**src/rtl/calc_pkg.sv**
```systemverilog
// Shared opcodes, FSM encoding and default width for the calculator pipeline.
package calc_pkg;
  localparam int CALC_W = 6;

  localparam logic [1:0] OP_ADD = 2'b00;
  localparam logic [1:0] OP_SUB = 2'b01;
  localparam logic [1:0] OP_MUL = 2'b10;
  localparam logic [1:0] OP_DIV = 2'b11;

  typedef enum logic [1:0] {
    S_IDLE = 2'b00,
    S_EXEC = 2'b01,
    S_DONE = 2'b10
  } state_t;
endpackage

```
**src/rtl/calc_alu_seq_if.sv**
```systemverilog
// Operand/result bundle between the entry FSM, the ALU and the display stage.
interface calc_alu_seq_if
  import calc_pkg::*;
#(
  parameter int W = CALC_W
);
  logic [W-1:0]   A;
  logic [W-1:0]   B;
  logic           flag;
  logic [1:0]     opsel;
  logic [2*W-1:0] result;
  logic [W-1:0]   remainder;
  logic           neg;
  logic           err;
  logic           busy;
  logic           done;

  modport master (
    output A, B, flag, opsel,
    input  result, remainder, neg, err, busy, done
  );

  modport slave (
    input  A, B, flag, opsel,
    output result, remainder, neg, err, busy, done
  );
endinterface

```
**src/rtl/calc_alu_seq_sync_rise.sv**
```systemverilog
// Three-flop synchronizer with rising-edge detect on the synchronized level.
module sync_rise (
  input  logic clk,
  input  logic resetN,
  input  logic d_i,
  output logic rise_o
);
  logic s1_q, s2_q, s3_q;

  always_ff @(posedge clk or negedge resetN) begin
    if (!resetN) begin
      s1_q <= 1'b0;
      s2_q <= 1'b0;
      s3_q <= 1'b0;
    end else begin
      s1_q <= d_i;
      s2_q <= s1_q;
      s3_q <= s2_q;
    end
  end

  assign rise_o = s2_q & ~s3_q;
endmodule

```
**src/rtl/calc_alu_seq.sv**
```systemverilog
// Sequential ALU: add/sub in one cycle, shift-add multiply and restoring
// divide one bit per cycle, result held with done until the next start.
module calc_alu_seq
  import calc_pkg::*;
#(
  parameter int W = CALC_W
) (
  input logic           clk,
  input logic           resetN,
  calc_alu_seq_if.slave bus
);
  localparam int CW = (W > 1) ? $clog2(W) : 1;

  state_t         state_q, state_d;
  logic [1:0]     op_q, op_d;
  logic [W-1:0]   a_q, a_d, b_q, b_d;
  logic [2*W-1:0] acc_q, acc_d;
  // sh: multiplicand (mul) or dividend shifting into quotient (div)
  logic [2*W-1:0] sh_q, sh_d;
  // mp: multiplier (mul) or partial remainder (div)
  logic [W-1:0]   mp_q, mp_d;
  logic [CW-1:0]  cnt_q, cnt_d;
  logic           fin_q, fin_d;
  logic [2*W-1:0] result_q, result_d;
  logic [W-1:0]   rem_q, rem_d;
  logic           neg_q, neg_d, err_q, err_d;

  logic           start;
  logic [W:0]     div_sh, div_trial;

  sync_rise u_sync (
    .clk    (clk),
    .resetN (resetN),
    .d_i    (bus.flag),
    .rise_o (start)
  );

  always_comb begin
    state_d   = state_q;
    op_d      = op_q;
    a_d       = a_q;
    b_d       = b_q;
    acc_d     = acc_q;
    sh_d      = sh_q;
    mp_d      = mp_q;
    cnt_d     = cnt_q;
    fin_d     = fin_q;
    result_d  = result_q;
    rem_d     = rem_q;
    neg_d     = neg_q;
    err_d     = err_q;
    div_sh    = {mp_q, sh_q[W-1]};
    div_trial = div_sh - {1'b0, b_q};

    case (state_q)
      S_IDLE, S_DONE: begin
        if (start) begin
          a_d     = bus.A;
          b_d     = bus.B;
          op_d    = bus.opsel;
          neg_d   = 1'b0;
          err_d   = 1'b0;
          acc_d   = '0;
          sh_d    = {{W{1'b0}}, bus.A};
          mp_d    = (bus.opsel == OP_DIV) ? '0 : bus.B;
          cnt_d   = CW'(W - 1);
          fin_d   = 1'b0;
          state_d = S_EXEC;
        end
      end
      S_EXEC: begin
        case (op_q)
          OP_ADD: begin
            result_d = {{W{1'b0}}, a_q} + {{W{1'b0}}, b_q};
            rem_d    = '0;
            state_d  = S_DONE;
          end
          OP_SUB: begin
            result_d = {{W{1'b0}}, a_q} - {{W{1'b0}}, b_q};
            neg_d    = (a_q < b_q);
            rem_d    = '0;
            state_d  = S_DONE;
          end
          OP_MUL: begin
            if (fin_q) begin
              result_d = acc_q;
              rem_d    = '0;
              state_d  = S_DONE;
            end else begin
              if (mp_q[0]) acc_d = acc_q + sh_q;
              sh_d = sh_q << 1;
              mp_d = mp_q >> 1;
            end
          end
          default: begin
            if (b_q == '0) begin
              result_d = '0;
              rem_d    = a_q;
              err_d    = 1'b1;
              state_d  = S_DONE;
            end else if (fin_q) begin
              result_d = {{W{1'b0}}, sh_q[W-1:0]};
              rem_d    = mp_q;
              state_d  = S_DONE;
            end else if (!div_trial[W]) begin
              mp_d = div_trial[W-1:0];
              sh_d = {sh_q[2*W-2:0], 1'b1};
            end else begin
              mp_d = div_sh[W-1:0];
              sh_d = {sh_q[2*W-2:0], 1'b0};
            end
          end
        endcase
        // Iteration count only matters for the multi-cycle ops
        if ((op_q == OP_MUL || (op_q == OP_DIV && b_q != '0)) && !fin_q) begin
          if (cnt_q == '0) fin_d = 1'b1;
          else             cnt_d = cnt_q - 1'b1;
        end
      end
      default: state_d = S_IDLE;
    endcase
  end

  always_ff @(posedge clk or negedge resetN) begin
    if (!resetN) begin
      state_q  <= S_IDLE;
      op_q     <= OP_ADD;
      a_q      <= '0;
      b_q      <= '0;
      acc_q    <= '0;
      sh_q     <= '0;
      mp_q     <= '0;
      cnt_q    <= '0;
      fin_q    <= 1'b0;
      result_q <= '0;
      rem_q    <= '0;
      neg_q    <= 1'b0;
      err_q    <= 1'b0;
    end else begin
      state_q  <= state_d;
      op_q     <= op_d;
      a_q      <= a_d;
      b_q      <= b_d;
      acc_q    <= acc_d;
      sh_q     <= sh_d;
      mp_q     <= mp_d;
      cnt_q    <= cnt_d;
      fin_q    <= fin_d;
      result_q <= result_d;
      rem_q    <= rem_d;
      neg_q    <= neg_d;
      err_q    <= err_d;
    end
  end

  assign bus.result    = result_q;
  assign bus.remainder = rem_q;
  assign bus.neg       = neg_q;
  assign bus.err       = err_q;
  assign bus.busy      = (state_q == S_EXEC);
  assign bus.done      = (state_q == S_DONE);
endmodule

```
**src/flat_wrapper.sv**
```systemverilog
// flat-port wrapper written by rule: the top's interface ports become plain ports
module calc_alu_seq_flat import calc_pkg::*;
#(
  parameter int W = CALC_W
)
  (clk, resetN, bus_A, bus_B, bus_flag, bus_opsel, bus_result, bus_remainder, bus_neg, bus_err, bus_busy, bus_done);
  calc_alu_seq_if #(.W(W)) bus_i ();
  input logic clk;
  input logic resetN;
  input wire logic [$bits(bus_i.A)-1:0] bus_A;
  input wire logic [$bits(bus_i.B)-1:0] bus_B;
  input wire logic [$bits(bus_i.flag)-1:0] bus_flag;
  input wire logic [$bits(bus_i.opsel)-1:0] bus_opsel;
  output wire logic [$bits(bus_i.result)-1:0] bus_result;
  output wire logic [$bits(bus_i.remainder)-1:0] bus_remainder;
  output wire logic [$bits(bus_i.neg)-1:0] bus_neg;
  output wire logic [$bits(bus_i.err)-1:0] bus_err;
  output wire logic [$bits(bus_i.busy)-1:0] bus_busy;
  output wire logic [$bits(bus_i.done)-1:0] bus_done;
  assign bus_i.A = bus_A;
  assign bus_i.B = bus_B;
  assign bus_i.flag = bus_flag;
  assign bus_i.opsel = bus_opsel;
  assign bus_result = bus_i.result;
  assign bus_remainder = bus_i.remainder;
  assign bus_neg = bus_i.neg;
  assign bus_err = bus_i.err;
  assign bus_busy = bus_i.busy;
  assign bus_done = bus_i.done;
  calc_alu_seq #(.W(W)) u_core (.clk(clk), .resetN(resetN), .bus(bus_i));
endmodule
```
**config.mk**
```make
export PLATFORM = asap7
export DESIGN_NAME = calc_alu_seq_flat
export DESIGN_NICKNAME = d
export VERILOG_FILES = /design/src/rtl/calc_pkg.sv /design/src/rtl/calc_alu_seq_if.sv /design/src/rtl/calc_alu_seq_sync_rise.sv /design/src/rtl/calc_alu_seq.sv /design/src/flat_wrapper.sv
export SDC_FILE = /design/constraint.sdc
export NUM_CORES = 1
export LEC_CHECK = 0
export ABC_AREA = 1
export CAP_MARGIN = 20
export CORE_ASPECT_RATIO = 1.4
export CORE_MARGIN = 1
export CORE_UTILIZATION = 55
export CORNER = TC
export CTS_BUF_LIST = BUFx4_ASAP7_75t_R
export CTS_CLUSTER_SIZE = 40
export DETAILED_ROUTE_END_ITERATION = 6
export DONT_BUFFER_PORTS = 1
export HOLD_SLACK_MARGIN = 8.0
export PLACE_DENSITY = 0.73
export SYNTH_ARGS = -nofsm -noshare
export SYNTH_HDL_FRONTEND = slang
export SYNTH_SLANG_ARGS = --single-unit
```
**constraint.sdc**
```tcl
# times in ps, capacitances in fF
create_clock -name clk -period 420 [get_ports clk]
set_input_delay 0 -clock clk [delete_from_list [all_inputs] [get_ports clk]]
set_output_delay 0 -clock clk [all_outputs]
set_load 1 [all_outputs]
```
==> impl_metrics.toml, run 1 <==
[status]
status = "finished clean"

[layout]
fillers = 776
antenna_cells = 0
area_growth_pct = 15.6
ff_latch_area_um2 = 27.7
nets = 781
utilization_pct = 64.5
layout-drive-gt1-share_pct = 28.2
fin_cells = 867
multi_input_comb_area_um2 = 44.2

[sta]
rsz0062_at_grt = "no"
setup_viol = 0
drv_slew = 0
relSlewSlack_pct = 53.3
skew_ps = 5.21
post-route-period-util_pct = 86.1
hold_violations = 0
worst_pin_slew_ps = 149
fmax_mhz = 2760
min_period_ps = 362
finalWorstSetupSlack_ps = 58.3
tns_ps = 0
hold_ws_ps = 5.64

[place]
hpwl_um = 1210
dp_cells = 763
dp_worst_setup_slack_ps = 62.1
portBuffers = 0
globalplace.congestion = 0.568

[synth]
yosysMostFrequentCell = "NOR2x1"
ys.flop_type = "DFFASRHQNx1"
synth_cell_type_count = 37
synthCells = 603
synthSimpleGateAreaFrac_pct = 24.7
synth_compound_area_share_pct = 23.5
async_flop_share_pct = 100
synth_comb_area_leader = "simple AND/OR/NAND/NOR gates"
synth.avg_cell_area_um2 = 0.131
synth_seq_cells = 73
synth_xor_area_share_pct = 6.11
synth.top_cell.area_share_pct = 35.2
synth.cell_area_um2 = 78.7
yosysTopAreaCell = "DFFASRHQNx1"
ys_seq_area_share_pct = 35.2
synth_top_cells_by_area = "DFFASRHQNx1, NOR2x1, AOI21x1, NAND2x1, AO21x1"
synth_common_cells = "NOR2x1, DFFASRHQNx1, INVx1"
yosys_warnings = 1
synthAdderAreaFrac_pct = 1.89

[global_routing]
gr-total-overflow = 0
grtUsageTotal_pct = 10.3
grt_pass1_wl_um = 2600
grt_pass1_vias = 5422
grt_max_degree = 74

[floorplanning]
dieWidth_um = 12.1
rows = 52
die_h_um = 16.2
die_area_um2 = 196
initial_core_util_pct = 55.8
ioPinCount = 39
core_um2 = 141

[worst_setup_path]
worst-path-max-fanout = 8
critPathKind = "flip-flop to flip-flop"
reg2reg_from = "u_core.b_q[1]$_DFFE_PN0P_"
crit_path_start = "u_core.b_q[1]$_DFFE_PN0P_"
setup.worst_path.start_class = "flip-flop"
critPathCaptureType = "flip-flop"
rr_endpoint = "u_core.sh_q[0]$_DFFE_PN0P_"
reg2reg_slack_ps = 58
worstRegToRegCells = 9
arrival_ps = 410
cp.required_ps = 469

[pwr]
leakagePower_nw = 60.7
peakVddDrop_uv = 4670
power_density_nw_per_um2 = 13500

[hold_path]
holdCritPathClass = "primary input to asynchronous set/reset pin"

[drt]
drc = 0
vias = 5598
wl_um = 1610
detail_route.vias_per_cell = 6.46
avgRoutedWirePerCell_um = 1.86
ant_nets = 0
drt_iter0_markers = 111
first_pass_iters = 4

[clock_network]
path_clk_slew_ps = 26
cts_num_sinks = 73
htree_levels = 3
tritoncts = "built"
clk_path_buf_depth = 2
clock_latency_ps = 65
cts_setup_buffers = 0
cts-buffers-inserted = 9
cts_hold_buf = 88
root_buffer = "BUFx4"

[job]
maxCapViolations = 0
-- per-stage QoR --
| step | total power [W] | area (um2) |
|---|---|---|
| after floorplan | 0.00102 | 81.9 |
| after global placement | 0.00106 | 82.9 |
| after detailed placement | 0.00107 | 82.9 |
| after CTS | 0.00123 | 91.0 |
| after global routing | 0.00128 | 91.0 |
| final | 0.00123 | 91.0 |
-- area by class of cell --
type	instances	area share, %
clock buffer	9	1.01
clock inverter	7	0.625
inverter	82	4.13
multi-input combinational	419	48.6
sequential	73	30.4
tap	104	3.33
tie	73	3.51
timing repair buffer	100	8.43
-- layer usage --
metal,GRT usage (%),wire (um)
M2,20.2,532
M3,24.8,949
M4,1.96,94
M5,2.28,32
M6,0,0
M7,0,0
-- cells by family after synthesis --
| group | count (synthesis) |
|---|---|
| and+or+nand+nor | 212 |
| other | 1 |
| xor gates and xnor gates | 30 |
| DFF | 73 |
| adders and majority gates | 8 |
| AOI/OAI and AO/OA | 169 |
| buffers and inverters | 110 |
-- cells in the final DEF (no fill, tap or decap), types with 8 or more instances in the layout --
master       instances
NOR2x1              90
BUFx2               86
INVx1               73
DFFASRHQNx1         73
TIEHIx1             73
NAND2x1             51
AO21x1              50
AOI21x1             48
AND2x2              31
OAI21x1             28
XOR2x2              23
AND3x1              16
BUFx3               12
OA21x2              11
OR3x1                9
BUFx4                9
INVx2                8
-- critical path, cell delays in order (launching register included) --
cell,delay [ps]
DFFASRHQNx1,83
INVx2,40
FAx1,50
INVx1,22
NOR3x1,23
OAI21x1,23
XOR2x2,54
NAND2x1,18
AOI21x1,13
BUFx2,19
-- how the worst max path moves through the flow --
stage | depth (start not counted) | endpoint | slack (ps)
3_5_place_dp | 9 | u_core.mp_q[5]$_DFFE_PN0P_ | 62
2_1_floorplan | 10 | u_core.mp_q[5]$_DFFE_PN0P_ | 68
5_1_grt | 9 | u_core.sh_q[0]$_DFFE_PN0P_ | 42
6_report | 9 | u_core.sh_q[0]$_DFFE_PN0P_ | 58
4_1_cts | 9 | u_core.sh_q[0]$_DFFE_PN0P_ | 59
3_3_place_gp | 8 | u_core.bus.result[10]$_DFFE_PN0P_ | 69
-- flip-flops by register name, summed over array words and instances (netlist names) --
| register | count |
|---|---|
| u_core.op_q | 2 |
| u_core.bus.result | 12 |
| u_core.mp_q | 6 |
| u_core.state_q | 2 |
| u_core.a_q | 6 |
| u_core.u_sync.s3_q | 1 |
| u_core.u_sync.s1_q | 1 |
| u_core.acc_q | 12 |
| u_core.bus.err | 1 |
| u_core.bus.neg | 1 |
| u_core.cnt_q | 3 |
| u_core.bus.remainder | 6 |
| u_core.sh_q | 12 |
| u_core.u_sync.s2_q | 1 |
| u_core.fin_q | 1 |
| u_core.b_q | 6 |
-- where the power goes --
group	switching (W)	leakage [nW]	internal [W]	total, W
sequential	0.0000839	12.1	0.000279	0.000363
combinational	0.000429	46.9	0.000313	0.000742
clock	0.0000806	1.71	0.0000460	0.000127
No activity file was read; power rests on OpenSTA's default activity.
==> run 2, diff against run 1 <==
--- a/config.mk
+++ b/config.mk
@@ -17,6 +17,7 @@
 export DONT_BUFFER_PORTS = 1
 export HOLD_SLACK_MARGIN = 8.0
 export PLACE_DENSITY = 0.73
+export REMOVE_ABC_BUFFERS = 1
 export SYNTH_ARGS = -nofsm -noshare
 export SYNTH_HDL_FRONTEND = slang
 export SYNTH_SLANG_ARGS = --single-unit
==> run 2 against run 1 <==
Hold slack gained 1.7 ps. Largest cell class unchanged. Total power shrank 0.87%. Routed wire length shrank 2.1%. Combinational power shrank 0.9%. Critical path depth is the same. Die area is the same. Worst setup slack lost 14 ps. Critical path type unchanged. Register-to-register slack lost 14 ps. Clock skew is essentially flat. Sequential share of layout area grew 0.17 points. Design area shrank 0.54%.
==> impl_metrics.toml, run 2 (synthesis results as in run 1) <==
[worst_setup_path]
crit_slowest_cell = "DFFASRHQNx1"
setup.worst_path.start_class = "flip-flop"
worst-path-max-fanout = 8
crit_path_start = "u_core.b_q[0]$_DFFE_PN0P_"
max_stage_delay_ps = 99
cp.required_ps = 466
critPathKind = "flip-flop to flip-flop"
arrival_ps = 422
cp_cell_sequence = "NOR2x1 -> FAx1 -> INVx1 -> NOR3x1 -> OAI21x1 -> XOR2x2 -> NAND2x1 -> AOI21x1 -> BUFx2"
reg2reg_from = "u_core.b_q[0]$_DFFE_PN0P_"
critPathCaptureType = "flip-flop"

[hold_path]
holdCritPathClass = "primary input to asynchronous set/reset pin"

[sta]
post-route-period-util_pct = 89.5
fmax_mhz = 2660
worst_pin_slew_ps = 159
rsz0062_at_grt = "no"
hold_violations = 0
min_period_ps = 376
relSlewSlack_pct = 50.4
finalWorstSetupSlack_ps = 44.0
setup_viol = 0
skew_ps = 5.26
tns_ps = 0
drv_slew = 0

[layout]
layout-drive-gt1-share_pct = 27.5
nets = 775
area_growth_pct = 15.0
antenna_cells = 0
stdcell_area_um2 = 90.5
final_common_cell = "NOR2x1"
multi_input_comb_area_um2 = 44.2
ff_latch_area_um2 = 27.7
fillers = 773
final_cell_mix = "NOR2x1, BUFx2, INVx1, DFFASRHQNx1, TIEHIx1"

[drt]
wl_um = 1580
avgRoutedWirePerCell_um = 1.83
drt_iter0_markers = 102
ant_nets = 0
first_pass_iters = 4
drc = 0
vias = 5528
detail_route.vias_per_cell = 6.43

[clock_network]
clk_path_buf_depth = 2
htree_levels = 3
cts-buffers-inserted = 9
root_buffer = "BUFx4"
tritoncts = "built"
cts_num_sinks = 73
path_clk_slew_ps = 24
clock_latency_ps = 64
cts_setup_buffers = 0
cts_hold_buf = 83

[place]
hpwl_um = 1190
dp_worst_setup_slack_ps = 55.4
globalplace.congestion = 0.552
placed_area_um2 = 82.9
portBuffers = 0

[global_routing]
grt_pass1_wl_um = 2570
gr-total-overflow = 0
grt_max_degree = 74
grtUsageTotal_pct = 10.1
grt_pass1_vias = 5384

[pwr]
peakVddDrop_uv = 4640
power_density_nw_per_um2 = 13500
leakagePower_nw = 60.2

[floorplanning]
rows = 52
initial_core_util_pct = 55.8
ioPinCount = 39
die_h_um = 16.2
dieWidth_um = 12.1
core_um2 = 141
die_area_um2 = 196

[job]
maxCapViolations = 0

[status]
status = "finished clean"
## run 2: changes by cell type in the layout (fill, tap and decap cells not counted)
cell,previous run,this run
INVx3,5,3
BUFx4,9,11
INVx2,8,9
INVx5,1,0
BUFx6f,0,1
INVx6,1,0
BUFx2,86,81
BUFx3,12,10
## run 2: where the power goes
| part | switching [W] | internal (W) |
|---|---|---|
| registers | 0.0000854 | 0.000279 |
| logic | 0.000423 | 0.000311 |
| clock network | 0.0000716 | 0.0000498 |
## run 2: path summary, 6_finish.rpt
kind                                                          to  slack, ps  cells past startpoint
max in group asynchronous            u_core.acc_q[3]$_DFFE_PN0P_        352                      5
worst min-delay path            u_core.bus.result[7]$_DFFE_PN0P_          7                      5
worst max register to register        u_core.sh_q[0]$_DFFE_PN0P_         44                      9
min in group clk                       u_core.a_q[5]$_DFFE_PN0P_         12                      5
worst min register to register      u_core.u_sync.s2_q$_DFF_PN0_         45                      1
worst max-delay path                  u_core.sh_q[0]$_DFFE_PN0P_         44                      9
## run 2: worst max-delay path, delay by kind of cell (launching register included)
kind,cells,cell delay (ps)
flip-flops,1,99
AND/OR/NAND/NOR,3,80
adder cells (fa/ha/maj),1,47
buffers and inverters,2,41
XOR/XNOR,1,54
AO/OA/AOI/OAI,2,36
## run 2: layout make-up
type	count	area share, %
multi-input combinational	419	48.8
sequential	73	30.6
timing repair buffer	94	8.04
inverter	82	4.16
tie	73	3.53
tap	104	3.35
clock buffer	11	1.24
clock inverter	4	0.290
## run 2: layer usage
metal | track usage [%] | up-vias | routed length (um)
M3 | 24.4 | 245 | 939
M6 | 0 | 0 | 0
M4 | 1.59 | 37 | 88
M1 | - | 2152 | -
M2 | 19.8 | 3094 | 509
M5 | 2.41 | 0 | 37
M7 | 0 | - | 0
## run 2: metrics by stage
step	cells	util (%)	power, W	hold slack [ps]
floorplan	647	-	0.000982	-21.2
global placement	762	58.8	0.00106	-19.5
detailed placement	762	58.8	0.00107	-19.7
CTS	860	64.2	0.00122	9.12
global route	860	64.2	0.00127	9.81
finish	860	64.2	0.00122	7.39
==> run 3, diff against run 2 <==
--- a/config.mk
+++ b/config.mk
@@ -16,7 +16,7 @@
 export DETAILED_ROUTE_END_ITERATION = 6
 export DONT_BUFFER_PORTS = 1
 export HOLD_SLACK_MARGIN = 8.0
-export PLACE_DENSITY = 0.73
+export PLACE_DENSITY = 0.76
 export REMOVE_ABC_BUFFERS = 1
 export SYNTH_ARGS = -nofsm -noshare
 export SYNTH_HDL_FRONTEND = slang
==> constraint.sdc (replaced) <==
# times in ps, capacitances in fF
create_clock -name clk -period 340 [get_ports clk]
set_input_delay 0 -clock clk [delete_from_list [all_inputs] [get_ports clk]]
set_output_delay 0 -clock clk [all_outputs]
set_load 1 [all_outputs]
==> run 3 against run 2 <==
Design area up 2.3%. Die area stayed put. Highest routed layer unchanged. Sequential power rose by 21%. Routed wire length grew 2.6%. Largest power group unchanged. Count of clock-buffer cells in the layout fell by 1. Largest cell class unchanged.
==> impl_metrics.toml, run 3 (synthesis results as in run 1) <==
[floorplanning]
core_um2 = 141
rows = 52
dieWidth_um = 12.1
die_area_um2 = 196
initial_core_util_pct = 55.8
die_h_um = 16.2
ioPinCount = 39

[place]
dp_worst_setup_slack_ps = 2.36
globalplace.congestion = 0.583
hpwl_um = 1240
portBuffers = 0
dp_cells = 776

[sta]
fmax_mhz = 2980
finalWorstSetupSlack_ps = 4.95
setup_viol = 0
relSlewSlack_pct = 48.9
min_period_ps = 335
hold_violations = 0
post-route-period-util_pct = 98.5
worst_pin_slew_ps = 163
drv_slew = 0
skew_ps = 3.96
tns_ps = 0

[drt]
drt_iter0_markers = 76
first_pass_iters = 3
vias = 5700
drc = 0
wl_um = 1620
detail_route.vias_per_cell = 6.46
ant_nets = 0
avgRoutedWirePerCell_um = 1.83

[clock_network]
clock_latency_ps = 63
clk_path_buf_depth = 2
path_clk_slew_ps = 23
htree_levels = 3
cts-buffers-inserted = 9
cts_num_sinks = 73
tritoncts = "built"
root_buffer = "BUFx4"

[pwr]
peakVddDrop_uv = 5630
power_density_nw_per_um2 = 16800
leakagePower_nw = 63.3

[layout]
area_growth_pct = 17.6
utilization_pct = 65.6
final_cell_mix = "NOR2x1, BUFx2, DFFASRHQNx1, TIEHIx1, INVx1"
fin_cells = 882
antenna_cells = 0
layout-drive-gt1-share_pct = 29.8
nets = 797
final_common_cell = "NOR2x1"
fillers = 738

[worst_setup_path]
critPathCaptureType = "flip-flop"
arrival_ps = 381
rr_endpoint = "u_core.acc_q[10]$_DFFE_PN0P_"
worstRegToRegCells = 10
cp.required_ps = 386
reg2reg_from = "u_core.sh_q[0]$_DFFE_PN0P_"
reg2reg_slack_ps = 5
critPathKind = "flip-flop to flip-flop"
crit_path_start = "u_core.sh_q[0]$_DFFE_PN0P_"
worst-path-max-fanout = 4
setup.worst_path.start_class = "flip-flop"
endpoint = "u_core.acc_q[10]$_DFFE_PN0P_"

[global_routing]
grt_use_m2_pct = 19.4
gr-total-overflow = 0
grt_pass1_wl_um = 2570
grtUsageTotal_pct = 10.2
grt_max_degree = 74
globalRoutem3Util_pct = 24.6
use_m4_pct = 1.63
busiest_layer = "M3"
grt_pass1_vias = 5450

[hold_path]
holdCritPathClass = "primary input to flip-flop"

[status]
status = "finished clean"

[job]
maxCapViolations = 0
[run 3: cell count changes in the layout (fill, tap and decap cells not counted), sizes merged]
cell	change
BUF	+21
INV	+1
[run 3: how the worst min path moves through the flow]
stage,from,to,slack [ps],cells after the start
after detailed placement,resetN,u_core.bus.remainder[1]$_DFFE_PN0P_,-19,0
after CTS,bus_opsel[1],u_core.op_q[1]$_DFFE_PN0P_,9,5
after global routing,bus_opsel[1],u_core.op_q[1]$_DFFE_PN0P_,10,5
final,bus_opsel[1],u_core.op_q[1]$_DFFE_PN0P_,11,5
after floorplan,resetN,u_core.a_q[0]$_DFFE_PN0P_,-21,0
after global placement,resetN,u_core.bus.remainder[0]$_DFFE_PN0P_,-19,0
[run 3: what timing repair did]
action	in CTS	in global routing
setup endpoints to repair	0	5
hold buffers	82	1
endpoints found under the hold margin	100	2
setup buffers	0	8
[run 3: worst max-delay path, cell delays in order (launching register included)]
cell and delay, ps:
DFFASRHQNx1 71, INVx2 25, NAND2x2 15, FAx1 41, BUFx3 33, AOI21x1 10
AO21x1 32, OAI21x1 23, AOI21x1 14, XOR2x2 34, AO21x1 18
[run 3: through the flow]
stage | total power [W] | instance area [um2] | hold slack, ps
2_1_floorplan | 0.00121 | 78.8 | -21.2
3_3_place_gp | 0.00134 | 84.2 | -19.1
4_1_cts | 0.00153 | 91.6 | 9.18
6_report | 0.00155 | 92.6 | 11.0
3_5_place_dp | 0.00135 | 84.2 | -18.8
5_1_grt | 0.00161 | 92.6 | 10.2
[run 3: where the power goes]
group          internal [W]  switching, W  total [W]  leakage, nW
clock             0.0000564     0.0000872   0.000144         1.45
sequential         0.000345     0.0000945   0.000439         12.1
combinational      0.000419      0.000549   0.000968         49.7
total              0.000820      0.000731    0.00155         63.3
[run 3: metal layers]
layer	routed length, um	vias up
M1	-	2194
M2	496	3172
M3	948	291
M4	119	43
M5	51	0
M6	0	0
M7	0	-
[run 3: final cells by class]
| cell class | instances | area [um2] | share of cell area, % |
|---|---|---|---|
| tie | 73 | 3.19 | 3.45 |
| sequential | 73 | 27.7 | 29.9 |
| tap | 104 | 3.03 | 3.28 |
| clock buffer | 10 | 1.02 | 1.10 |
| clock inverter | 5 | 0.292 | 0.315 |
| timing repair buffer | 116 | 9.32 | 10.1 |
| multi-input combinational | 419 | 44.3 | 47.8 |
| inverter | 82 | 3.78 | 4.08 |
